The PDK used here is IHP SG13G2 with a modified .lib file: the timing, capacitance and power values were changed, while the .lef, .gds and wire RC files are unchanged. All results below are for the modified .lib, and differ from what the original PDK gives.

## src/rtl/gpu_dispatch_pkg.sv

```systemverilog
// Shared definitions for the thread dispatcher: opcode and FSM state
// encodings plus the bit positions of every field in an instruction word.
package gpu_dispatch_pkg;

  // Instruction opcodes as seen by the functional-unit lanes.
  typedef enum logic [2:0] {
    OP_ADD  = 3'b000,
    OP_SUB  = 3'b001,
    OP_MUL  = 3'b010,
    OP_DIV  = 3'b011,
    OP_FADD = 3'b100,
    OP_FSUB = 3'b101,
    OP_LOAD = 3'b110,
    OP_END  = 3'b111
  } opcode_e;

  // Dispatcher FSM states.
  typedef enum logic [2:0] {
    ST_IDLE  = 3'd0,
    ST_FETCH = 3'd1,
    ST_WAIT  = 3'd2,
    ST_ISSUE = 3'd3,
    ST_DRAIN = 3'd4,
    ST_DONE  = 3'd5
  } state_e;

  // Instruction word layout; bits [7:0] carry nothing for the lanes.
  localparam int OPC_MSB = 31;
  localparam int OPC_LSB = 29;
  localparam int DST_MSB = 28;
  localparam int DST_LSB = 24;
  localparam int RS1_MSB = 23;
  localparam int RS1_LSB = 19;
  localparam int RS2_MSB = 18;
  localparam int RS2_LSB = 14;
  localparam int SHM_MSB = 13;
  localparam int SHM_LSB = 8;

  // Decoded view of one instruction word.
  typedef struct packed {
    opcode_e    opcode;
    logic [4:0] dest_reg;
    logic [4:0] regnum_1;
    logic [4:0] regnum_2;
    logic [5:0] shammt;
  } instr_fields_t;

endpackage

```

## src/rtl/thread_dispatch_if.sv

```systemverilog
// Dispatcher-side bus: instruction-memory read channel plus the decoded
// instruction broadcast and completion flags shared with the lanes.
// The dispatcher connects through the master modport.
interface thread_dispatch_if #(
  parameter int NUM_THREADS = 4,
  parameter int PC_W        = 8
) ();

  logic                   imem_req;
  logic [PC_W-1:0]        imem_addr;
  logic                   imem_valid;
  logic [31:0]            imem_rdata;
  logic [2:0]             type_instruction;
  logic [4:0]             regnum_1;
  logic [4:0]             regnum_2;
  logic [4:0]             dest_reg;
  logic [5:0]             shammt;
  logic [NUM_THREADS-1:0] is_active;
  logic [NUM_THREADS-1:0] thread_complete;

  modport master (
    output imem_req, imem_addr,
    output type_instruction, regnum_1, regnum_2, dest_reg, shammt, is_active,
    input  imem_valid, imem_rdata, thread_complete
  );

  modport slave (
    input  imem_req, imem_addr,
    input  type_instruction, regnum_1, regnum_2, dest_reg, shammt, is_active,
    output imem_valid, imem_rdata, thread_complete
  );

endinterface

```

## src/rtl/instr_decode.sv

```systemverilog
// Pure combinational instruction decoder: splits a 32-bit instruction word
// into opcode and register/shift fields. The low byte is ignored.
module instr_decode
  import gpu_dispatch_pkg::*;
(
  input  logic [31:0]   word,
  output instr_fields_t fields
);

  // Low byte carries no information for the lanes.
  logic unused_low_bits;
  assign unused_low_bits = ^word[SHM_LSB-1:0];

  // Slice every field out of the word at its fixed position.
  always_comb begin
    fields          = '0;
    fields.opcode   = opcode_e'(word[OPC_MSB:OPC_LSB]);
    fields.dest_reg = word[DST_MSB:DST_LSB];
    fields.regnum_1 = word[RS1_MSB:RS1_LSB];
    fields.regnum_2 = word[RS2_MSB:RS2_LSB];
    fields.shammt   = word[SHM_MSB:SHM_LSB];
  end

endmodule

```

## src/rtl/thread_dispatch.sv

```systemverilog
// Thread dispatcher: fetches one instruction at a time from instruction
// memory, broadcasts it for exactly one cycle to the participating lanes,
// and waits for all participating lanes to report completion after END.
// Optional build macro: THREAD_DISPATCH_PERF_EN enables the saturating
// issued-instruction counter on instr_count (tied to zero otherwise).
module thread_dispatch
  import gpu_dispatch_pkg::*;
#(
  parameter int NUM_THREADS = 4,
  parameter int PC_W        = 8
) (
  input  logic                   clk,
  input  logic                   rst,
  input  logic                   start,
  input  logic [PC_W-1:0]        base_pc,
  input  logic [NUM_THREADS-1:0] thread_mask,
  thread_dispatch_if.master      bus,
  output logic                   busy,
  output logic                   done,
  output logic                   error,
  output logic [15:0]            instr_count
);

  localparam logic [2:0] S_IDLE  = 3'(ST_IDLE);
  localparam logic [2:0] S_FETCH = 3'(ST_FETCH);
  localparam logic [2:0] S_WAIT  = 3'(ST_WAIT);
  localparam logic [2:0] S_ISSUE = 3'(ST_ISSUE);
  localparam logic [2:0] S_DRAIN = 3'(ST_DRAIN);
  localparam logic [2:0] S_DONE  = 3'(ST_DONE);

  logic [2:0]             state_reg;
  logic [PC_W-1:0]        pc_reg;
  logic [NUM_THREADS-1:0] mask_reg;
  logic [31:0]            instr_reg;
  logic                   error_reg;
  instr_fields_t          dec;
  logic                   in_issue;
  logic                   start_ok;
  logic                   lanes_done;

  assign in_issue   = (state_reg == S_ISSUE);
  assign start_ok   = (state_reg == S_IDLE) && start;
  assign lanes_done = ((bus.thread_complete & mask_reg) == mask_reg);

  instr_decode u_decode (
    .word   (instr_reg),
    .fields (dec)
  );

  // Main control FSM with kernel context (pc, lane mask, held instruction).
  always_ff @(posedge clk or posedge rst) begin
    if (rst) begin
      state_reg <= S_IDLE;
      pc_reg    <= '0;
      mask_reg  <= '0;
      instr_reg <= '0;
      error_reg <= 1'b0;
    end else begin
      case (state_reg)
        S_IDLE: begin
          if (start) begin
            state_reg <= S_FETCH;
            pc_reg    <= base_pc;
            mask_reg  <= thread_mask;
            error_reg <= 1'b0;
          end
        end
        S_FETCH: state_reg <= S_WAIT;
        S_WAIT: begin
          if (bus.imem_valid) begin
            instr_reg <= bus.imem_rdata;
            state_reg <= S_ISSUE;
          end
        end
        S_ISSUE: begin
          if (dec.opcode == OP_END) begin
            state_reg <= S_DRAIN;
          end else if (pc_reg == '1) begin
            // Running off the top of instruction memory is a fault, not a wrap.
            error_reg <= 1'b1;
            state_reg <= S_DONE;
          end else begin
            pc_reg    <= pc_reg + 1'b1;
            state_reg <= S_FETCH;
          end
        end
        S_DRAIN: begin
          if (lanes_done) state_reg <= S_DONE;
        end
        S_DONE:  state_reg <= S_IDLE;
        default: state_reg <= S_IDLE;
      endcase
    end
  end

`ifdef THREAD_DISPATCH_PERF_EN
  logic [15:0] count_reg;

  // Saturating count of ISSUE cycles, cleared when a kernel is accepted.
  always_ff @(posedge clk or posedge rst) begin
    if (rst) begin
      count_reg <= '0;
    end else if (start_ok) begin
      count_reg <= '0;
    end else if (in_issue && (count_reg != 16'hFFFF)) begin
      count_reg <= count_reg + 16'd1;
    end
  end

  assign instr_count = count_reg;
`else
  assign instr_count = 16'd0;
`endif

  // Memory request, status, and the one-cycle decoded broadcast; every lane
  // output is forced to zero outside ISSUE so nothing is executed twice.
  always_comb begin
    bus.imem_req         = (state_reg == S_FETCH);
    bus.imem_addr        = (state_reg == S_FETCH) ? pc_reg : '0;
    bus.type_instruction = 3'b000;
    bus.dest_reg         = 5'd0;
    bus.regnum_1         = 5'd0;
    bus.regnum_2         = 5'd0;
    bus.shammt           = 6'd0;
    bus.is_active        = '0;
    if (in_issue) begin
      bus.type_instruction = dec.opcode;
      bus.dest_reg         = dec.dest_reg;
      bus.regnum_1         = dec.regnum_1;
      bus.regnum_2         = dec.regnum_2;
      bus.shammt           = dec.shammt;
      bus.is_active        = mask_reg;
    end
    busy  = (state_reg != S_IDLE);
    done  = (state_reg == S_DONE);
    error = error_reg;
  end

endmodule

```

## src/flat_wrapper.sv

```systemverilog
// flat-port wrapper written by rule: the top's interface ports become plain ports
module thread_dispatch_flat import gpu_dispatch_pkg::*;
#(
  parameter int NUM_THREADS = 4,
  parameter int PC_W        = 8
)
  (clk, rst, start, base_pc, thread_mask, busy, done, error, instr_count, bus_imem_req, bus_imem_addr, bus_type_instruction, bus_regnum_1, bus_regnum_2, bus_dest_reg, bus_shammt, bus_is_active, bus_imem_valid, bus_imem_rdata, bus_thread_complete);
  thread_dispatch_if #(.NUM_THREADS(NUM_THREADS), .PC_W(PC_W)) bus_i ();
  input  logic clk;
  input  logic rst;
  input  logic start;
  input  logic [PC_W-1:0] base_pc;
  input  logic [NUM_THREADS-1:0] thread_mask;
  output logic busy;
  output logic done;
  output logic error;
  output logic [15:0] instr_count;
  output wire logic [$bits(bus_i.imem_req)-1:0] bus_imem_req;
  output wire logic [$bits(bus_i.imem_addr)-1:0] bus_imem_addr;
  output wire logic [$bits(bus_i.type_instruction)-1:0] bus_type_instruction;
  output wire logic [$bits(bus_i.regnum_1)-1:0] bus_regnum_1;
  output wire logic [$bits(bus_i.regnum_2)-1:0] bus_regnum_2;
  output wire logic [$bits(bus_i.dest_reg)-1:0] bus_dest_reg;
  output wire logic [$bits(bus_i.shammt)-1:0] bus_shammt;
  output wire logic [$bits(bus_i.is_active)-1:0] bus_is_active;
  input wire logic [$bits(bus_i.imem_valid)-1:0] bus_imem_valid;
  input wire logic [$bits(bus_i.imem_rdata)-1:0] bus_imem_rdata;
  input wire logic [$bits(bus_i.thread_complete)-1:0] bus_thread_complete;
  assign bus_imem_req = bus_i.imem_req;
  assign bus_imem_addr = bus_i.imem_addr;
  assign bus_type_instruction = bus_i.type_instruction;
  assign bus_regnum_1 = bus_i.regnum_1;
  assign bus_regnum_2 = bus_i.regnum_2;
  assign bus_dest_reg = bus_i.dest_reg;
  assign bus_shammt = bus_i.shammt;
  assign bus_is_active = bus_i.is_active;
  assign bus_i.imem_valid = bus_imem_valid;
  assign bus_i.imem_rdata = bus_imem_rdata;
  assign bus_i.thread_complete = bus_thread_complete;
  thread_dispatch #(.NUM_THREADS(NUM_THREADS), .PC_W(PC_W)) u_core (.clk(clk), .rst(rst), .start(start), .base_pc(base_pc), .thread_mask(thread_mask), .bus(bus_i), .busy(busy), .done(done), .error(error), .instr_count(instr_count));
endmodule
```

## config.mk

```make
export PLATFORM = ihp-sg13g2
export DESIGN_NAME = thread_dispatch_flat
export DESIGN_NICKNAME = d
export VERILOG_FILES = /design/src/rtl/gpu_dispatch_pkg.sv /design/src/rtl/thread_dispatch_if.sv /design/src/rtl/instr_decode.sv /design/src/rtl/thread_dispatch.sv /design/src/flat_wrapper.sv
export SDC_FILE = /design/constraint.sdc
export NUM_CORES = 1
export LEC_CHECK = 0
export ABC_AREA = 0
export BUFFER_PORTS_ARGS = -buffer_cell sg13g2_buf_2
export CAP_MARGIN = 20
export CORE_ASPECT_RATIO = 1.75
export CORE_MARGIN = 25
export CORE_UTILIZATION = 52
export CTS_CLUSTER_SIZE = 5
export DETAILED_ROUTE_END_ITERATION = 8
export LIB_FILES = /design/modified/sg13g2_stdcell_typ_1p20V_25C.lib
export PLACE_DENSITY = 0.95
export SYNTH_ARGS = -nofsm -noshare
export SYNTH_HDL_FRONTEND = slang
export SYNTH_SLANG_ARGS = --single-unit
```

## constraint.sdc

```tcl
create_clock -name clk -period 2.9 [get_ports clk]
set_input_delay 0.29 -clock clk [delete_from_list [all_inputs] [get_ports clk]]
set_output_delay 0.29 -clock clk [all_outputs]
set_load 0.02 [all_outputs]
```

## ihp-sg13g2_excerpts/config.mk

```make
# From ihp-sg13g2/config.mk (excerpt)
# A value set with ?= is a default, which the design's own settings replace.
export DONT_USE_CELLS += \
sg13g2_lgcp_1 \
sg13g2_sighold \
sg13g2_slgcp_1 \
sg13g2_dfrbp_2
export MIN_ROUTING_LAYER    ?= Metal2
export MAX_ROUTING_LAYER    ?= Metal5
```

## ihp-sg13g2_excerpts/tech.lef

```lef
# From ihp-sg13g2/lef/sg13g2_tech.lef (excerpt)
LAYER Metal2
  TYPE ROUTING ;
  DIRECTION VERTICAL ;
  PITCH 0.48 ;
  WIDTH 0.20 ;
END Metal2
LAYER Metal3
  TYPE ROUTING ;
  DIRECTION HORIZONTAL ;
  PITCH 0.42 ;
  WIDTH 0.20 ;
END Metal3
LAYER Metal4
  TYPE ROUTING ;
  DIRECTION VERTICAL ;
  PITCH 0.48 ;
  WIDTH 0.20 ;
END Metal4
LAYER Metal5
  TYPE ROUTING ;
  DIRECTION HORIZONTAL ;
  PITCH 0.42 ;
  WIDTH 0.20 ;
END Metal5
# From ihp-sg13g2/lef/sg13g2_stdcell.lef (excerpt)
SITE CoreSite
  CLASS CORE ;
  SIZE 0.48 BY 3.78 ;
END CoreSite
```

## ihp-sg13g2_excerpts/setRC.tcl

```tcl
# From ihp-sg13g2/setRC.tcl (excerpt)
# kohm/um and pF/um, for estimates until the routed wires are extracted.
set_layer_rc -layer Metal2 -resistance 2.53519E-03 -capacitance 1.69121E-04
set_layer_rc -layer Metal3 -resistance 1.54329E-03 -capacitance 1.82832E-04
set_layer_rc -layer Metal4 -resistance 6.31424E-04 -capacitance 1.66454E-04
set_layer_rc -layer Metal5 -resistance 6.84051E-04 -capacitance 8.57431E-05
set_wire_rc -signal -resistance 2.07259E-03 -capacitance 1.73072E-04
set_wire_rc -clock -resistance 2.48603E-03 -capacitance 1.44812E-04
```

## ihp-sg13g2_excerpts/modified/cells.lib

```liberty
/* modified .lib: these are not the original PDK's values */
/* An excerpt, not the whole library; the values are the modified ones that the flow read. Cells:
   for some kinds of gate, the type with the most total area after synthesis (run 1). Some cells of
   the worst setup path after layout (run 1) are included. Some of that path's arcs have their delay
   table, with only the index points near the path's slews and loads. Of an arc's conditions, only
   those that set its delay on the path are kept. Further tables are examples, with their first few
   index points only. Other cells, attributes and tables are omitted. */
/* /design/modified/sg13g2_stdcell_typ_1p20V_25C.lib (modified) */
library (sg13g2_stdcell_typ_1p20V_25C) {
  delay_model : table_lookup;
  capacitive_load_unit (1,pf);
  leakage_power_unit : "1pW";
  time_unit : "1ns";
  voltage_unit : "1V";
  nom_voltage : 1.2;
  power_lut_template (POWER_7x7ds1) {
    variable_1 : input_transition_time;
    variable_2 : total_output_net_capacitance;
  }
  lu_table_template (TIMING_DELAY_7x7ds1) {
    variable_1 : input_net_transition;
    variable_2 : total_output_net_capacitance;
  }
  power_lut_template (passive_POWER_7x1ds1) {
    variable_1 : input_transition_time;
  }
  cell (sg13g2_a21o_1) {
    area : 12.7008;
    pin (X) {
      direction : "output";
      function : "((A1*A2)+B1)";
      timing () {
        related_pin : "A2";
        timing_sense : positive_unate;
        timing_type : combinational;
        when : "!B1";
        cell_rise (TIMING_DELAY_7x7ds1) {
          index_1 ("0.6408, 1.263");
          index_2 ("0.001, 0.0234");
          values ( \
            "0.355075, 0.476281", \
            "0.465507, 0.604038" \
          );
        }
      }
    }
    pin (A1) {
      direction : "input";
      capacitance : 0.00211971;
      rise_capacitance : 0.00211378;
      fall_capacitance : 0.00212565;
    }
    pin (A2) {
      direction : "input";
      capacitance : 0.00218973;
      rise_capacitance : 0.00222408;
      fall_capacitance : 0.00215536;
    }
    pin (B1) {
      direction : "input";
      capacitance : 0.00205267;
      rise_capacitance : 0.00210285;
      fall_capacitance : 0.0020025;
    }
  }
  cell (sg13g2_a21oi_1) {
    area : 9.072;
    cell_leakage_power : 217.506;
    pin (Y) {
      direction : "output";
      function : "!((A1*A2)+B1)";
    }
    pin (A1) {
      direction : "input";
      capacitance : 0.00235086;
      rise_capacitance : 0.00232902;
      fall_capacitance : 0.0023727;
    }
    pin (A2) {
      direction : "input";
      capacitance : 0.0023786;
      rise_capacitance : 0.00241474;
      fall_capacitance : 0.00234246;
    }
    pin (B1) {
      direction : "input";
      capacitance : 0.00224507;
      rise_capacitance : 0.00230006;
      fall_capacitance : 0.00219008;
    }
  }
  cell (sg13g2_a221oi_1) {
    area : 14.5152;
    pin (Y) {
      direction : "output";
      function : "!((A1*A2)+(B1*B2)+C1)";
      timing () {
        related_pin : "C1";
        timing_sense : negative_unate;
        timing_type : combinational;
        when : "(!A1 * !A2 * B1 * !B2)";
        cell_rise (TIMING_DELAY_7x7ds1) {
          index_1 ("0.174, 0.3294, 0.6408");
          index_2 ("0.001, 0.0234, 0.039, 0.0648");
          values ( \
            "0.167217, 0.447138, 0.621855, 0.909559", \
            "0.209913, 0.541233, 0.724406, 1.01473", \
            "0.269101, 0.690901, 0.904386, 1.21859" \
          );
        }
      }
    }
    pin (A1) {
      direction : "input";
      capacitance : 0.00231391;
      rise_capacitance : 0.00229417;
      fall_capacitance : 0.00233364;
    }
    pin (A2) {
      direction : "input";
      capacitance : 0.00234193;
      rise_capacitance : 0.00237959;
      fall_capacitance : 0.00230427;
    }
    pin (B1) {
      direction : "input";
      capacitance : 0.00228113;
      rise_capacitance : 0.00227464;
      fall_capacitance : 0.00228762;
    }
    pin (B2) {
      direction : "input";
      capacitance : 0.00235606;
      rise_capacitance : 0.00240649;
      fall_capacitance : 0.00230563;
    }
    pin (C1) {
      direction : "input";
      capacitance : 0.0022276;
      rise_capacitance : 0.00228803;
      fall_capacitance : 0.00216718;
    }
  }
  cell (sg13g2_and2_1) {
    area : 9.072;
    cell_leakage_power : 254.579;
    pin (X) {
      direction : "output";
      function : "(A*B)";
      timing () {
        related_pin : "A";
        timing_sense : positive_unate;
        timing_type : combinational;
        cell_rise (TIMING_DELAY_7x7ds1) {
          index_1 ("0.0186, 0.0966");
          index_2 ("0.001, 0.0234");
          values ( \
            "0.078894, 0.160748", \
            "0.1172, 0.200212" \
          );
        }
      }
      internal_power () {
        related_pin : "B";
        rise_power (POWER_7x7ds1) {
          index_1 ("0.0186, 0.0966");
          index_2 ("0.001, 0.0234");
          values ( \
            "0.00850252, 0.00894044", \
            "0.00823427, 0.00862629" \
          );
        }
      }
    }
    pin (A) {
      direction : "input";
      capacitance : 0.00185607;
      rise_capacitance : 0.00185739;
      fall_capacitance : 0.00185474;
    }
    pin (B) {
      direction : "input";
      capacitance : 0.00185137;
      rise_capacitance : 0.00189033;
      fall_capacitance : 0.0018124;
    }
  }
  cell (sg13g2_buf_1) {
    area : 7.2576;
    cell_leakage_power : 123.555;
    pin (X) {
      direction : "output";
      function : "A";
      timing () {
        related_pin : "A";
        timing_sense : positive_unate;
        timing_type : combinational;
        cell_rise (TIMING_DELAY_7x7ds1) {
          index_1 ("0.0186, 0.0966");
          index_2 ("0.001, 0.0234, 0.039");
          values ( \
            "0.0521859, 0.121081, 0.166836", \
            "0.087123, 0.156689, 0.202519" \
          );
        }
      }
    }
    pin (A) {
      direction : "input";
      capacitance : 0.00251236;
      rise_capacitance : 0.00254493;
      fall_capacitance : 0.0024798;
    }
  }
  cell (sg13g2_dfrbpq_1) {
    area : 48.9888;
    cell_leakage_power : 724.933;
    pin (Q) {
      direction : "output";
      function : "IQ";
      timing () {
        related_pin : "CLK";
        timing_sense : non_unate;
        timing_type : rising_edge;
        cell_rise (TIMING_DELAY_7x7ds1) {
          index_1 ("0.0186, 0.0966, 0.174");
          index_2 ("0.039, 0.0648");
          values ( \
            "0.381416, 0.484908", \
            "0.436513, 0.53949", \
            "0.473286, 0.576248" \
          );
        }
      }
    }
    pin (CLK) {
      direction : "input";
      capacitance : 0.00274198;
      rise_capacitance : 0.00293966;
      fall_capacitance : 0.00251136;
      internal_power () {
        rise_power (passive_POWER_7x1ds1) {
          index_1 ("0.0186, 0.0966");
          values ( \
            "0.010384, 0.0100209" \
          );
        }
      }
    }
    pin (D) {
      direction : "input";
      capacitance : 0.00140542;
      rise_capacitance : 0.00139543;
      fall_capacitance : 0.00141542;
    }
    pin (RESET_B) {
      direction : "input";
      capacitance : 0.00503579;
      rise_capacitance : 0.00504562;
      fall_capacitance : 0.0050276;
    }
    ff (IQ,IQN) {
      clear : "RESET_B'";
      clocked_on : "CLK";
      next_state : "D";
    }
  }
  cell (sg13g2_inv_1) {
    area : 5.4432;
    cell_leakage_power : 97.655;
    pin (Y) {
      direction : "output";
      function : "!(A)";
      timing () {
        related_pin : "A";
        timing_sense : negative_unate;
        timing_type : combinational;
        cell_rise (TIMING_DELAY_7x7ds1) {
          index_1 ("0.0186, 0.0966");
          index_2 ("0.001, 0.0234, 0.039");
          values ( \
            "0.0308471, 0.127345, 0.192206", \
            "0.0597501, 0.191068, 0.258513" \
          );
        }
      }
    }
    pin (A) {
      direction : "input";
      capacitance : 0.00226529;
      rise_capacitance : 0.00230617;
      fall_capacitance : 0.00222441;
    }
  }
  cell (sg13g2_mux2_1) {
    area : 18.144;
    cell_leakage_power : 418.776;
    pin (X) {
      direction : "output";
      function : "(!S*A0)+(S*A1)";
      timing () {
        related_pin : "A0";
        timing_sense : positive_unate;
        timing_type : combinational;
        cell_rise (TIMING_DELAY_7x7ds1) {
          index_1 ("0.0186, 0.0966");
          index_2 ("0.001, 0.0234");
          values ( \
            "0.0754296, 0.142855", \
            "0.109336, 0.177079" \
          );
        }
      }
      internal_power () {
        related_pin : "S";
        rise_power (POWER_7x7ds1) {
          index_1 ("0.0186, 0.0966");
          index_2 ("0.001, 0.0234");
          values ( \
            "0.00953061, 0.00993024", \
            "0.0094347, 0.00981407" \
          );
        }
      }
    }
    pin (A0) {
      direction : "input";
      capacitance : 0.00197419;
      rise_capacitance : 0.00200434;
      fall_capacitance : 0.00194404;
    }
    pin (A1) {
      direction : "input";
      capacitance : 0.00204807;
      rise_capacitance : 0.0020781;
      fall_capacitance : 0.00201805;
    }
    pin (S) {
      direction : "input";
      capacitance : 0.00358572;
      rise_capacitance : 0.00361858;
      fall_capacitance : 0.00355286;
    }
  }
  cell (sg13g2_nand2_1) {
    area : 7.2576;
    cell_leakage_power : 135.68;
    pin (Y) {
      direction : "output";
      function : "!(A*B)";
    }
    pin (A) {
      direction : "input";
      capacitance : 0.00305909;
      rise_capacitance : 0.0031033;
      fall_capacitance : 0.00301487;
    }
    pin (B) {
      direction : "input";
      capacitance : 0.00315681;
      rise_capacitance : 0.00328179;
      fall_capacitance : 0.00303181;
    }
  }
  cell (sg13g2_nand3b_1) {
    area : 12.7008;
    pin (Y) {
      direction : "output";
      function : "!(!A_N*B*C)";
      timing () {
        related_pin : "C";
        timing_sense : negative_unate;
        timing_type : combinational;
        cell_fall (TIMING_DELAY_7x7ds1) {
          index_1 ("0.0966, 0.174, 0.3294");
          index_2 ("0.0234, 0.039");
          values ( \
            "0.347235, 0.490619", \
            "0.387133, 0.532383", \
            "0.455749, 0.609246" \
          );
        }
      }
    }
    pin (A_N) {
      direction : "input";
      capacitance : 0.00235591;
      rise_capacitance : 0.00238767;
      fall_capacitance : 0.00232415;
    }
    pin (B) {
      direction : "input";
      capacitance : 0.00315148;
      rise_capacitance : 0.00326352;
      fall_capacitance : 0.00303942;
    }
    pin (C) {
      direction : "input";
      capacitance : 0.00316923;
      rise_capacitance : 0.00329782;
      fall_capacitance : 0.00304064;
    }
  }
  cell (sg13g2_nor2_1) {
    area : 7.2576;
    cell_leakage_power : 90.3866;
    pin (Y) {
      direction : "output";
      function : "!(A+B)";
      timing () {
        related_pin : "A";
        timing_sense : negative_unate;
        timing_type : combinational;
        cell_rise (TIMING_DELAY_7x7ds1) {
          index_1 ("0.0186, 0.0966");
          index_2 ("0.001, 0.0234");
          values ( \
            "0.0377531, 0.155625", \
            "0.0590495, 0.183636" \
          );
        }
      }
    }
    pin (A) {
      direction : "input";
      capacitance : 0.00322312;
      rise_capacitance : 0.00319291;
      fall_capacitance : 0.00325333;
    }
    pin (B) {
      direction : "input";
      capacitance : 0.0030942;
      rise_capacitance : 0.00317234;
      fall_capacitance : 0.00301606;
    }
  }
  cell (sg13g2_o21ai_1) {
    area : 9.072;
    cell_leakage_power : 163.366;
    pin (Y) {
      direction : "output";
      function : "!((A1+A2)*B1)";
      timing () {
        related_pin : "B1";
        timing_sense : negative_unate;
        timing_type : combinational;
        when : "(!A1 * A2)";
        cell_fall (TIMING_DELAY_7x7ds1) {
          index_1 ("0.0186, 0.0966, 0.174");
          index_2 ("0.001, 0.0234");
          values ( \
            "0.0302272, 0.124167", \
            "0.0508055, 0.163256", \
            "0.0617329, 0.196671" \
          );
        }
      }
    }
    pin (A1) {
      direction : "input";
      capacitance : 0.00316926;
      rise_capacitance : 0.00325633;
      fall_capacitance : 0.00308218;
    }
    pin (A2) {
      direction : "input";
      capacitance : 0.00314016;
      rise_capacitance : 0.00331589;
      fall_capacitance : 0.00296444;
    }
    pin (B1) {
      direction : "input";
      capacitance : 0.00301705;
      rise_capacitance : 0.00310164;
      fall_capacitance : 0.00293246;
    }
  }
  cell (sg13g2_or4_1) {
    area : 14.5152;
    cell_leakage_power : 166.306;
    pin (X) {
      direction : "output";
      function : "(A+B+C+D)";
      timing () {
        related_pin : "A";
        timing_sense : positive_unate;
        timing_type : combinational;
        cell_rise (TIMING_DELAY_7x7ds1) {
          index_1 ("0.0186, 0.0966");
          index_2 ("0.001, 0.0234, 0.039");
          values ( \
            "0.0709275, 0.144051, 0.190445", \
            "0.116162, 0.189124, 0.235534" \
          );
        }
      }
    }
    pin (A) {
      direction : "input";
      capacitance : 0.00238082;
      rise_capacitance : 0.00239294;
      fall_capacitance : 0.00236871;
    }
    pin (B) {
      direction : "input";
      capacitance : 0.00229738;
      rise_capacitance : 0.00232967;
      fall_capacitance : 0.0022651;
    }
    pin (C) {
      direction : "input";
      capacitance : 0.00226724;
      rise_capacitance : 0.00231414;
      fall_capacitance : 0.00222035;
    }
    pin (D) {
      direction : "input";
      capacitance : 0.00219171;
      rise_capacitance : 0.00228764;
      fall_capacitance : 0.00209577;
    }
  }
  cell (sg13g2_tielo) {
    area : 7.2576;
    cell_leakage_power : 84.4581;
    pin (L_LO) {
      direction : "output";
      function : "0";
    }
  }
  cell (sg13g2_xnor2_1) {
    area : 14.5152;
    cell_leakage_power : 243.459;
    pin (Y) {
      direction : "output";
      function : "!(A^B)";
      timing () {
        related_pin : "A";
        timing_sense : non_unate;
        timing_type : combinational;
        cell_rise (TIMING_DELAY_7x7ds1) {
          index_1 ("0.0186, 0.0966, 0.174");
          index_2 ("0.001, 0.0234");
          values ( \
            "0.069083, 0.236747", \
            "0.104061, 0.2776", \
            "0.12579, 0.312886" \
          );
        }
      }
    }
    pin (A) {
      direction : "input";
      capacitance : 0.00612775;
      rise_capacitance : 0.00616393;
      fall_capacitance : 0.00609157;
    }
    pin (B) {
      direction : "input";
      capacitance : 0.00554626;
      rise_capacitance : 0.00556947;
      fall_capacitance : 0.00552304;
    }
  }
}
```

# results with the modified .lib
==> Use of the excerpt's cells after synthesis (run 1) <==
{ "synth_cells_by_type": {"columns": ["cell_type", "count", "total_area_um2"], "rows": [
  ["dfrbpq_1", 40, 1959.6],
  ["mux2_1", 28, 508.0],
  ["and2_1", 42, 381.0],
  ["buf_1", 21, 152.4],
  ["o21ai_1", 12, 108.9],
  ["nand2_1", 11, 79.8],
  ["inv_1", 10, 54.4],
  ["nor2_1", 7, 50.8],
  ["a21oi_1", 5, 45.4],
  ["a221oi_1", 3, 43.5],
  ["a21o_1", 2, 25.4],
  ["nand3b_1", 2, 25.4],
  ["or4_1", 1, 14.5],
  ["xnor2_1", 1, 14.5],
  ["tielo", 1, 7.3],
  ["other types (15)", 34, 379.1],
  ["total", 220, 3850.0]
]} }

==> Worst setup path after layout (run 1), arc by arc <==
With extracted wires. A load is pins plus wire; the timer also models wire resistance, so a delay can differ from the table's value at that load.
{ "layout_path_start": {"path_kind": "register to register", "launch_clk_at_ns": 0.2379} }
{ "layout_arcs": {"columns": ["cell_type", "arc", "edges", "wire_delay_in_ns", "input_slew_ns", "fanout", "load_pF", "arc_delay_ns"], "rows": [
  ["dfrbpq_1", "CLK to Q", "rise to rise", 0.0000, 0.0435, 8, 0.0424, 0.4121],
  ["nand3b_1", "C to Y", "rise to fall", 0.0010, 0.2545, 6, 0.0272, 0.4587],
  ["a221oi_1", "C1 to Y", "fall to rise", 0.0002, 0.3928, 7, 0.0303, 0.6556],
  ["a21o_1", "A2 to X", "rise to rise", 0.0006, 0.6561, 1, 0.0056, 0.3826],
  ["o21ai_1", "B1 to Y", "rise to fall", 0.0001, 0.0762, 1, 0.0049, 0.0643]
]} }
{ "layout_capture": {"t_arrival_ns": 2.2131, "t_required_ns": 2.9602, "path_slack_ns": 0.7472} }

# results with the modified .lib
==> results.py, run 1 <==
metrics = {
    "timing": {
        "skew_ns": 0.00381,
        "fmax_ghz": 0.465,
        "setup_ws_ns": 0.747,
        "rsz0062_at_grt": "no",
        "hold_slack_ns": 0.252,
        "drv_fanout": 0,
        "fin_setup_tns_ns": 0,
        "slew_headroom_pct": 73.8,
        "fin_crit_ns": 2.15,
        "hold_violations": 0,
        "drv_slew": 0,
        "worstMarginPinSlew_ns": 0.656,
        "setup_viol": 0,
        "fin_crit_sh_pct": 74.2,
    },
    "setup_path": {
        "endpoint_kind": "register",
        "crit_fanout": 8,
        "crit_start": "u_core.state_reg[1]",
        "critPathKind": "reg2reg",
        "r2r-start": "u_core.state_reg[1]",
        "crit_slowest_cell": "a221oi_1",
        "max_stage_delay_ns": 0.66,
        "crit_chain": "nand3b_1 -> a221oi_1 -> a21o_1 -> o21ai_1",
        "worst_ep_arrival_time_ns": 2.21,
        "cp_top_family": "compound AO/OA/AOI/OAI gates",
        "crit_buf_inv": 0,
        "start_kind": "register",
        "reg2reg_setup_slack_ns": 0.75,
        "reg2reg_depth": 4,
        "r2r_end": "u_core.pc_reg[4]",
        "cp.required_ns": 2.96,
    },
    "clocking": {
        "clkSinkCount": 40,
        "clock_latency_ns": 0.24,
        "postCtsSetupBuffers": 0,
        "path_clk_slew_ns": 0.04,
        "cts_tree": "done",
        "ctsResizeCount": 0,
        "htree_levels": 3,
        "numCtsBuffers": 9,
        "clock_path_buffers": 2,
        "clock-root-buffer": "buf_4",
        "postCtsHoldBufs": 0,
    },
    "floorplanning": {
        "die_w_um": 115,
        "dieArea_um2": 18800,
        "start_util_pct": 54.6,
        "core-area_um2": 7050,
        "rows": 29,
        "io_pins": 108,
        "num_tap_cells": 0,
        "dieHeight_um": 164,
    },
    "final_layout": {
        "nets": 373,
        "final_common_cell": "buf_2",
        "largest_reg_flops": 24,
        "area_growth_pct": 23.7,
        "drive_gt1_share_pct": 29.8,
        "utilization_pct": 67.6,
        "most-common-layout-cells": "buf_2 (83), and2_1 (42), dfrbpq_1 (40), mux2_1 (28), buf_1 (17)",
        "diodes": 0,
    },
    "global_route": {
        "grtUsagemetal3_pct": 9.13,
        "grt_busiest_layer": "Metal2",
        "grt_start_max_net_pins": 9,
        "overflow": 0,
        "grt_pass1_wl_um": 13500,
        "use_metal4_pct": 0,
        "antenna_found_initial": 0,
        "grtUsagemetal2_pct": 19.4,
        "grt_pass1_vias": 1853,
        "grt_util_all_layers_pct": 6.85,
    },
    "min_path": {
        "min_from": "bus_imem_rdata[15]",
        "hold_class": "in2reg",
        "hold_depth": 2,
        "min_to": "u_core.instr_reg[15]",
    },
    "drt": {
        "drt-total-wl_um": 9240,
        "detail_route.iter0.violations": 126,
        "viasPerCell": 5.87,
        "dr.pass1.iters": 4,
        "drcViolationCount": 0,
        "routedWlPerCell_um": 29.0,
        "vias": 1872,
        "drtAntennaViolNets": 0,
    },
    "logic_synthesis": {
        "synth_area_per_cell_um2": 17.5,
        "synthTopCellsByArea": "dfrbpq_1 (51%), mux2_1 (13%), and2_1 (9.9%)",
        "yosys_warnings": 1,
        "yosysSeqAreaShare_pct": 50.9,
        "synth-seq-cells": 40,
        "yosysTopAreaCell": "dfrbpq_1",
        "synth_cells": 220,
        "synth_cell_types": 30,
        "yosys.area.top_type_share_pct": 50.9,
        "syn_area_um2": 3850,
        "ys.flop_type": "dfrbpq_1",
    },
    "run": {
        "cap_violations": 0,
    },
    "power": {
        "cellPowerDensity_nw_per_um2": 456,
        "ir_drop_mv": 2.75,
        "p_leak_uw": 0.246,
    },
    "placement": {
        "preCtsSetupSlack_ns": 0.872,
        "place_hpwl_um": 7730,
        "gp_congestion": 0.529,
        "portBuffers": 83,
    },
    "status": {
        "outcome": "complete, no violations",
    },
}
-- how the worst max path moves through the flow --
stage / to / slack, ns / cells past startpoint
finish: u_core.pc_reg[4] / 0.75 / 4
floorplan: u_core.error / 1.18 / 1
detailed placement: u_core.pc_reg[4] / 0.87 / 4
CTS: bus_shammt[3] / 0.83 / 6
global placement: u_core.pc_reg[3] / 0.93 / 4
global route: u_core.pc_reg[1] / 0.51 / 4
-- routing by layer --
layer	wire, um	share of wire (%)
Metal5	0	0
Metal4	276	3.0
Metal3	3660	40
Metal2	5300	57
-- layout make-up --
type | count | area [um^2]
Fill cell | 350 | 2290
Sequential cell | 40 | 1960
Multi-Input combinational cell | 144 | 1630
Timing Repair Buffer | 100 | 876
Clock buffer | 9 | 131
Tie cell | 16 | 116
Inverter | 10 | 54.4
-- per-stage QoR --
step                total power (uW)  cells  cell area (um^2)
global placement                1950    310              4630
global route                    2310    319              4760
finish                          2170    319              4760
detailed placement              1990    310              4630
floorplan                       1710    235              3960
CTS                             2180    319              4760
-- cells in the mapped netlist, types with 2 or more instances --
| library cell | number |
|---|---|
| a21o_1 | 2 |
| a21oi_1 | 5 |
| a221oi_1 | 3 |
| a22oi_1 | 4 |
| and2_1 | 42 |
| and3_1 | 3 |
| and4_1 | 2 |
| buf_1 | 21 |
| buf_2 | 3 |
| dfrbpq_1 | 40 |
| inv_1 | 10 |
| mux2_1 | 28 |
| nand2_1 | 11 |
| nand3_1 | 3 |
| nand3b_1 | 2 |
| nand4_1 | 2 |
| nor2_1 | 7 |
| nor2b_1 | 3 |
| nor3_1 | 5 |
| nor3_2 | 2 |
| nor4_1 | 2 |
| o21ai_1 | 12 |
-- report_power, final --
part	internal (uW)	switching (uW)
combinational	361	447
clock	76.0	116
sequential	1050	126
-- worst register-to-register path: cells and delay by family (launching register included) --
family | cells | stage delay, ns
simple gates | 1 | 0.46
compound gates | 3 | 1.10
flops | 1 | 0.41
-- cell families (layout without fill, tap and decap cells) --
kind of cell	after synthesis	after routing	share of synthesized area, %
XOR/XNOR	1	1	0.377
buffers and inverters	35	119	6.69
AND/OR/NAND/NOR	89	89	21.7
multiplexers	28	28	13.2
flip-flops	40	40	50.9
AO/OA/AOI/OAI	26	26	6.92
other	1	16	0.189
(Power assumes the default switching activity.)
==> inputs of run 2 (changes only) <==
--- a/config.mk
+++ b/config.mk
@@ -10,11 +10,11 @@
 export CAP_MARGIN = 20
 export CORE_ASPECT_RATIO = 1.75
 export CORE_MARGIN = 25
-export CORE_UTILIZATION = 52
+export CORE_UTILIZATION = 48
 export CTS_CLUSTER_SIZE = 5
 export DETAILED_ROUTE_END_ITERATION = 8
 export LIB_FILES = /design/modified/sg13g2_stdcell_typ_1p20V_25C.lib
-export PLACE_DENSITY = 0.95
+export PLACE_DENSITY = 0.9
 export SYNTH_ARGS = -nofsm -noshare
 export SYNTH_HDL_FRONTEND = slang
 export SYNTH_SLANG_ARGS = --single-unit
==> constraint.sdc (replaced) <==
create_clock -name clk -period 2.1 [get_ports clk]
set_input_delay 0.21 -clock clk [delete_from_list [all_inputs] [get_ports clk]]
set_output_delay 0.21 -clock clk [all_outputs]
set_load 0.02 [all_outputs]
# results with the modified .lib
==> run 2 against run 1 <==
  * Non-clock buffer count up 1
  * Sequential share of layout area down 0.14 points
  * Via count down 6.5%
  * Critical endpoint is now bus_is_active[3]
==> results.py, run 2 (synthesized netlist as in run 1, its figures left out) <==
metrics = {
    "final_layout": {
        "nets": 374,
        "most-common-layout-cells": "buf_2 (84), and2_1 (42), dfrbpq_1 (40), mux2_1 (28), buf_1 (17)",
        "largest_reg_flops": 24,
        "final_common_cell": "buf_2",
        "diodes": 0,
        "drive_gt1_share_pct": 30.3,
        "fillers": 396,
        "area_growth_pct": 24.1,
    },
    "setup_path": {
        "reg2reg_setup_slack_ns": 0.60,
        "worst_ep_arrival_time_ns": 1.66,
        "crit_slowest_cell": "dfrbpq_1",
        "max_stage_delay_ns": 0.39,
        "cp_top_family": "buffers and inverters",
        "endpoint_kind": "output pin",
        "crit_buf_inv": 4,
        "crit_fanout": 8,
        "r2r-start": "u_core.pc_reg[2]",
        "r2r_end": "u_core.pc_reg[1]",
        "reg2reg_depth": 5,
        "cp.required_ns": 1.89,
        "crit_chain": "inv_1 -> nor3_2 -> buf_1 -> buf_1 -> and2_1 -> buf_2",
        "critPathKind": "reg2out",
        "start_kind": "register",
        "critPathMostFrequentCell": "buf_1",
    },
    "clocking": {
        "numCtsBuffers": 9,
        "clock_latency_ns": 0.24,
        "ctsResizeCount": 0,
        "htree_levels": 3,
        "clock-root-buffer": "buf_4",
        "clock_path_buffers": 2,
        "postCtsSetupBuffers": 0,
        "clkSinkCount": 40,
        "cts_tree": "done",
        "path_clk_slew_ns": 0.04,
        "postCtsHoldBufs": 0,
    },
    "timing": {
        "skew_ns": 0.00541,
        "slew_headroom_pct": 82.7,
        "fin_crit_ns": 1.87,
        "worstMarginPinSlew_ns": 0.434,
        "drv_slew": 0,
        "fin_crit_sh_pct": 89.0,
        "hold_violations": 0,
        "fmax_ghz": 0.535,
        "drv_fanout": 0,
        "setup_viol": 0,
        "fin_setup_tns_ns": 0,
        "rsz0062_at_grt": "no",
    },
    "floorplanning": {
        "dieHeight_um": 168,
        "num_tap_cells": 0,
        "core-area_um2": 7620,
        "start_util_pct": 50.5,
        "rows": 30,
        "io_pins": 108,
        "die_w_um": 118,
        "dieArea_um2": 19800,
    },
    "drt": {
        "drcViolationCount": 0,
        "routedWlPerCell_um": 28.6,
        "detail_route.iter0.violations": 94,
        "vias": 1750,
        "drt-total-wl_um": 9160,
        "dr.pass1.iters": 4,
        "drtAntennaViolNets": 0,
        "viasPerCell": 5.47,
    },
    "min_path": {
        "hold_class": "in2reg",
        "min_from": "bus_imem_rdata[23]",
        "min_to": "u_core.instr_reg[23]",
        "hold_depth": 2,
    },
    "run": {
        "cap_violations": 0,
    },
    "global_route": {
        "grt_pass1_vias": 1767,
        "grt_util_all_layers_pct": 6.39,
        "overflow": 0,
        "grt_start_max_net_pins": 9,
        "antenna_found_initial": 0,
        "grt_pass1_wl_um": 13100,
    },
    "power": {
        "pwr-share-clk_pct": 8.8,
        "p_int_uw": 2050,
        "p_leak_uw": 0.299,
        "p_comb_share_pct": 37.2,
        "power_switching_share_pct": 31.6,
        "ir_drop_mv": 3.17,
        "seqPwrFrac_pct": 54.1,
        "p_sw_uw": 947,
        "cellPowerDensity_nw_per_um2": 628,
        "p_total_uw": 3000,
    },
    "status": {
        "outcome": "complete, no violations",
    },
    "placement": {
        "gp_congestion": 0.557,
        "place_hpwl_um": 7750,
        "portBuffers": 83,
    },
}
-- run 2: worst max-delay path by stage --
stage	startpoint	endpoint	slack [ns]	cells after the start
after global routing	u_core.state_reg[0]	bus_is_active[3]	0.02	6
after CTS	u_core.state_reg[0]	bus_is_active[3]	0.07	6
after detailed placement	u_core.state_reg[0]	bus_is_active[3]	0.36	6
final	u_core.state_reg[0]	bus_is_active[3]	0.23	6
after floorplan	rst	u_core.error	0.46	1
after global placement	u_core.state_reg[0]	bus_is_active[1]	0.48	6
-- run 2: per-stage QoR --
stage / instance area [um^2] / worst slack, ns / hold slack [ns] / utilization (%) / cells
4_1_cts: 4770 / 0.0749 / 0.159 / 62.6 / 320
3_5_place_dp: 4640 / 0.356 / 0.394 / 60.9 / 311
2_1_floorplan: 3960 / 0.457 / 0.356 / - / 235
6_report: 4780 / 0.232 / 0.173 / 62.7 / 320
3_3_place_gp: 4640 / 0.481 / 0.390 / 60.9 / 311
5_1_grt: 4780 / 0.0247 / 0.145 / 62.7 / 320
-- run 2: power by group through the flow --
stage | clock [uW] | combinational, uW | sequential [uW]
floorplan | 0 | 797 | 1570
global placement | 0 | 1090 | 1610
detailed placement | 0 | 1120 | 1640
CTS | 270 | 1130 | 1620
global route | 299 | 1230 | 1670
finish | 263 | 1120 | 1620
-- run 2: per-layer routing --
layer | vias to the layer above | wire, um | track usage [%]
Metal5 | - | 0 | 0
Metal4 | 0 | 237 | 0.282
Metal3 | 46 | 3580 | 8.69
Metal2 | 756 | 5350 | 17.7
Metal1 | 948 | - | -
-- run 2: final cells by class --
cell class	count	area, um^2	share of cell area, %
clock buffer	9	131	2.73
inverter	10	54.4	1.14
multi-input combinational	144	1630	34.2
sequential	40	1960	41.0
tie	16	116	2.43
timing repair buffer	101	885	18.5
==> inputs of run 3 (changes only) <==
--- a/config.mk
+++ b/config.mk
@@ -10,11 +10,11 @@
 export CAP_MARGIN = 20
 export CORE_ASPECT_RATIO = 1.75
 export CORE_MARGIN = 25
-export CORE_UTILIZATION = 48
+export CORE_UTILIZATION = 52
 export CTS_CLUSTER_SIZE = 5
 export DETAILED_ROUTE_END_ITERATION = 8
 export LIB_FILES = /design/modified/sg13g2_stdcell_typ_1p20V_25C.lib
-export PLACE_DENSITY = 0.9
+export PLACE_DENSITY = 0.95
 export SYNTH_ARGS = -nofsm -noshare
 export SYNTH_HDL_FRONTEND = slang
 export SYNTH_SLANG_ARGS = --single-unit
==> constraint.sdc (replaced) <==
create_clock -name clk -period 2.21 [get_ports clk]
set_input_delay 0.221 -clock clk [delete_from_list [all_inputs] [get_ports clk]]
set_output_delay 0.221 -clock clk [all_outputs]
set_load 0.02 [all_outputs]
# results with the modified .lib
==> run 3 against run 2 <==
  * Final area is 0.19% higher
  * Count of clock-buffer cells in the layout stayed put
  * Via count is 5.0% higher
  * Critical path type unchanged
  * Largest cell class unchanged
==> results.py, run 3 (synthesized netlist as in run 1, its figures left out) <==
metrics = {
    "status": {
        "outcome": "complete, no violations",
    },
    "setup_path": {
        "r2r-start": "u_core.state_reg[1]",
        "reg2reg_setup_slack_ns": 0.64,
        "critPathKind": "reg2out",
        "reg2reg_depth": 5,
        "endpoint_kind": "output pin",
        "r2r_end": "u_core.instr_reg[27]",
        "start_kind": "register",
        "worst_ep_arrival_time_ns": 1.70,
        "cp.required_ns": 1.99,
        "crit_fanout": 8,
    },
    "timing": {
        "fin_crit_sh_pct": 87.1,
        "drv_slew": 0,
        "hold_violations": 0,
        "slew_headroom_pct": 82.0,
        "fmax_ghz": 0.519,
        "fin_setup_tns_ns": 0,
        "drv_fanout": 0,
        "setup_ws_ns": 0.284,
        "setup_viol": 0,
        "rsz0062_at_grt": "no",
        "skew_ns": 0.00471,
        "worstMarginPinSlew_ns": 0.453,
        "fin_crit_ns": 1.93,
    },
    "drt": {
        "drcViolationCount": 0,
        "routedWlPerCell_um": 29.2,
        "detail_route.iter0.violations": 128,
        "vias": 1838,
        "dr.pass1.iters": 4,
        "drt-total-wl_um": 9420,
        "viasPerCell": 5.71,
        "drtAntennaViolNets": 0,
    },
    "final_layout": {
        "area_growth_pct": 24.4,
        "diodes": 0,
        "seqCellArea_um2": 1960,
        "nets": 376,
        "multiInputGateArea_um2": 1630,
        "largest_reg_flops": 24,
        "drive_gt1_share_pct": 30.1,
        "fillers": 340,
        "most-common-layout-cells": "buf_2 (85), and2_1 (42), dfrbpq_1 (40), mux2_1 (28), buf_1 (18)",
        "final_common_cell": "buf_2",
    },
    "floorplanning": {
        "start_util_pct": 54.6,
        "core-area_um2": 7050,
        "num_tap_cells": 0,
        "die_w_um": 115,
        "io_pins": 108,
        "rows": 29,
        "dieHeight_um": 164,
        "dieArea_um2": 18800,
    },
    "global_route": {
        "overflow": 0,
        "grt_util_all_layers_pct": 7.00,
        "grt_start_max_net_pins": 9,
        "grt_pass1_wl_um": 13700,
        "antenna_found_initial": 0,
        "grt_pass1_vias": 1911,
    },
    "run": {
        "cap_violations": 0,
    },
    "clocking": {
        "clock_path_buffers": 2,
        "cts_tree": "done",
        "numCtsBuffers": 9,
        "clkSinkCount": 40,
        "clock_latency_ns": 0.24,
        "clock-root-buffer": "buf_4",
        "htree_levels": 3,
        "postCtsHoldBufs": 0,
        "ctsResizeCount": 0,
        "path_clk_slew_ns": 0.05,
        "postCtsSetupBuffers": 0,
    },
    "placement": {
        "gp_congestion": 0.527,
        "place_hpwl_um": 7920,
        "preCtsSetupSlack_ns": 0.534,
        "portBuffers": 83,
    },
    "min_path": {
        "min_from": "bus_imem_rdata[16]",
        "hold_class": "in2reg",
        "hold_depth": 2,
        "min_to": "u_core.instr_reg[16]",
    },
    "power": {
        "p_leak_uw": 0.248,
        "ir_drop_mv": 2.84,
        "cellPowerDensity_nw_per_um2": 598,
    },
}
[run 3: cell types whose count changed in the layout (fill, tap and decap cells not counted)]
cell / change
buf_2: +1
nor3_1: +1
buf_1: +1
nor3_2: -1
[run 3: report_power, final]
part	switching [uW]	total, uW	internal (uW)
clock	152	252	99.8
sequential	171	1540	1370
combinational	585	1070	481
total	909	2860	1950
[run 3: cell type report]
cell class / instances / share of cell area, %
flip-flops and latches: 40 / 40.9
clock buffers: 9 / 2.73
repair buffers: 103 / 18.8
tie cells: 16 / 2.43
multi-input cells: 144 / 34.0
inverters: 10 / 1.14
[run 3: worst max-delay path, stage by stage (launching register included)]
cell      delay (ns)
dfrbpq_1        0.38
inv_1           0.20
nor3_1          0.32
buf_1           0.19
buf_2           0.13
and2_1          0.13
buf_2           0.11
[run 3: how the worst max path moves through the flow]
stage                     slack, ns  cells after the start           startpoint               end
after global routing           0.06                      6  u_core.state_reg[0]  bus_is_active[2]
after detailed placement       0.53                      6  u_core.state_reg[0]  bus_is_active[2]
after floorplan                0.56                      1                  rst      u_core.error
after CTS                      0.25                      6  u_core.state_reg[0]  bus_is_active[2]
after global placement         0.57                      6  u_core.state_reg[0]   bus_dest_reg[0]
final                          0.28                      6  u_core.state_reg[0]  bus_is_active[2]
[run 3: stage by stage]
| step | area, um^2 | cells | total power [uW] | utilization, % | hold slack, ns |
|---|---|---|---|---|---|
| floorplan | 3960 | 235 | 2250 | - | 0.367 |
| global placement | 4660 | 313 | 2570 | 66.1 | 0.389 |
| detailed placement | 4660 | 313 | 2620 | 66.1 | 0.393 |
| CTS | 4790 | 322 | 2880 | 67.9 | 0.174 |
| global route | 4790 | 322 | 3040 | 67.9 | 0.162 |
| finish | 4790 | 322 | 2860 | 67.9 | 0.187 |
[run 3: metal layers]
metal | vias up | track usage (%) | part of all wire, % | wire [um]
Metal5 | - | 0 | 0.011 | 1
Metal4 | 2 | 0.427 | 4.0 | 374
Metal3 | 31 | 9.23 | 40 | 3760
Metal2 | 848 | 19.5 | 56 | 5280
Metal1 | 957 | - | - | -
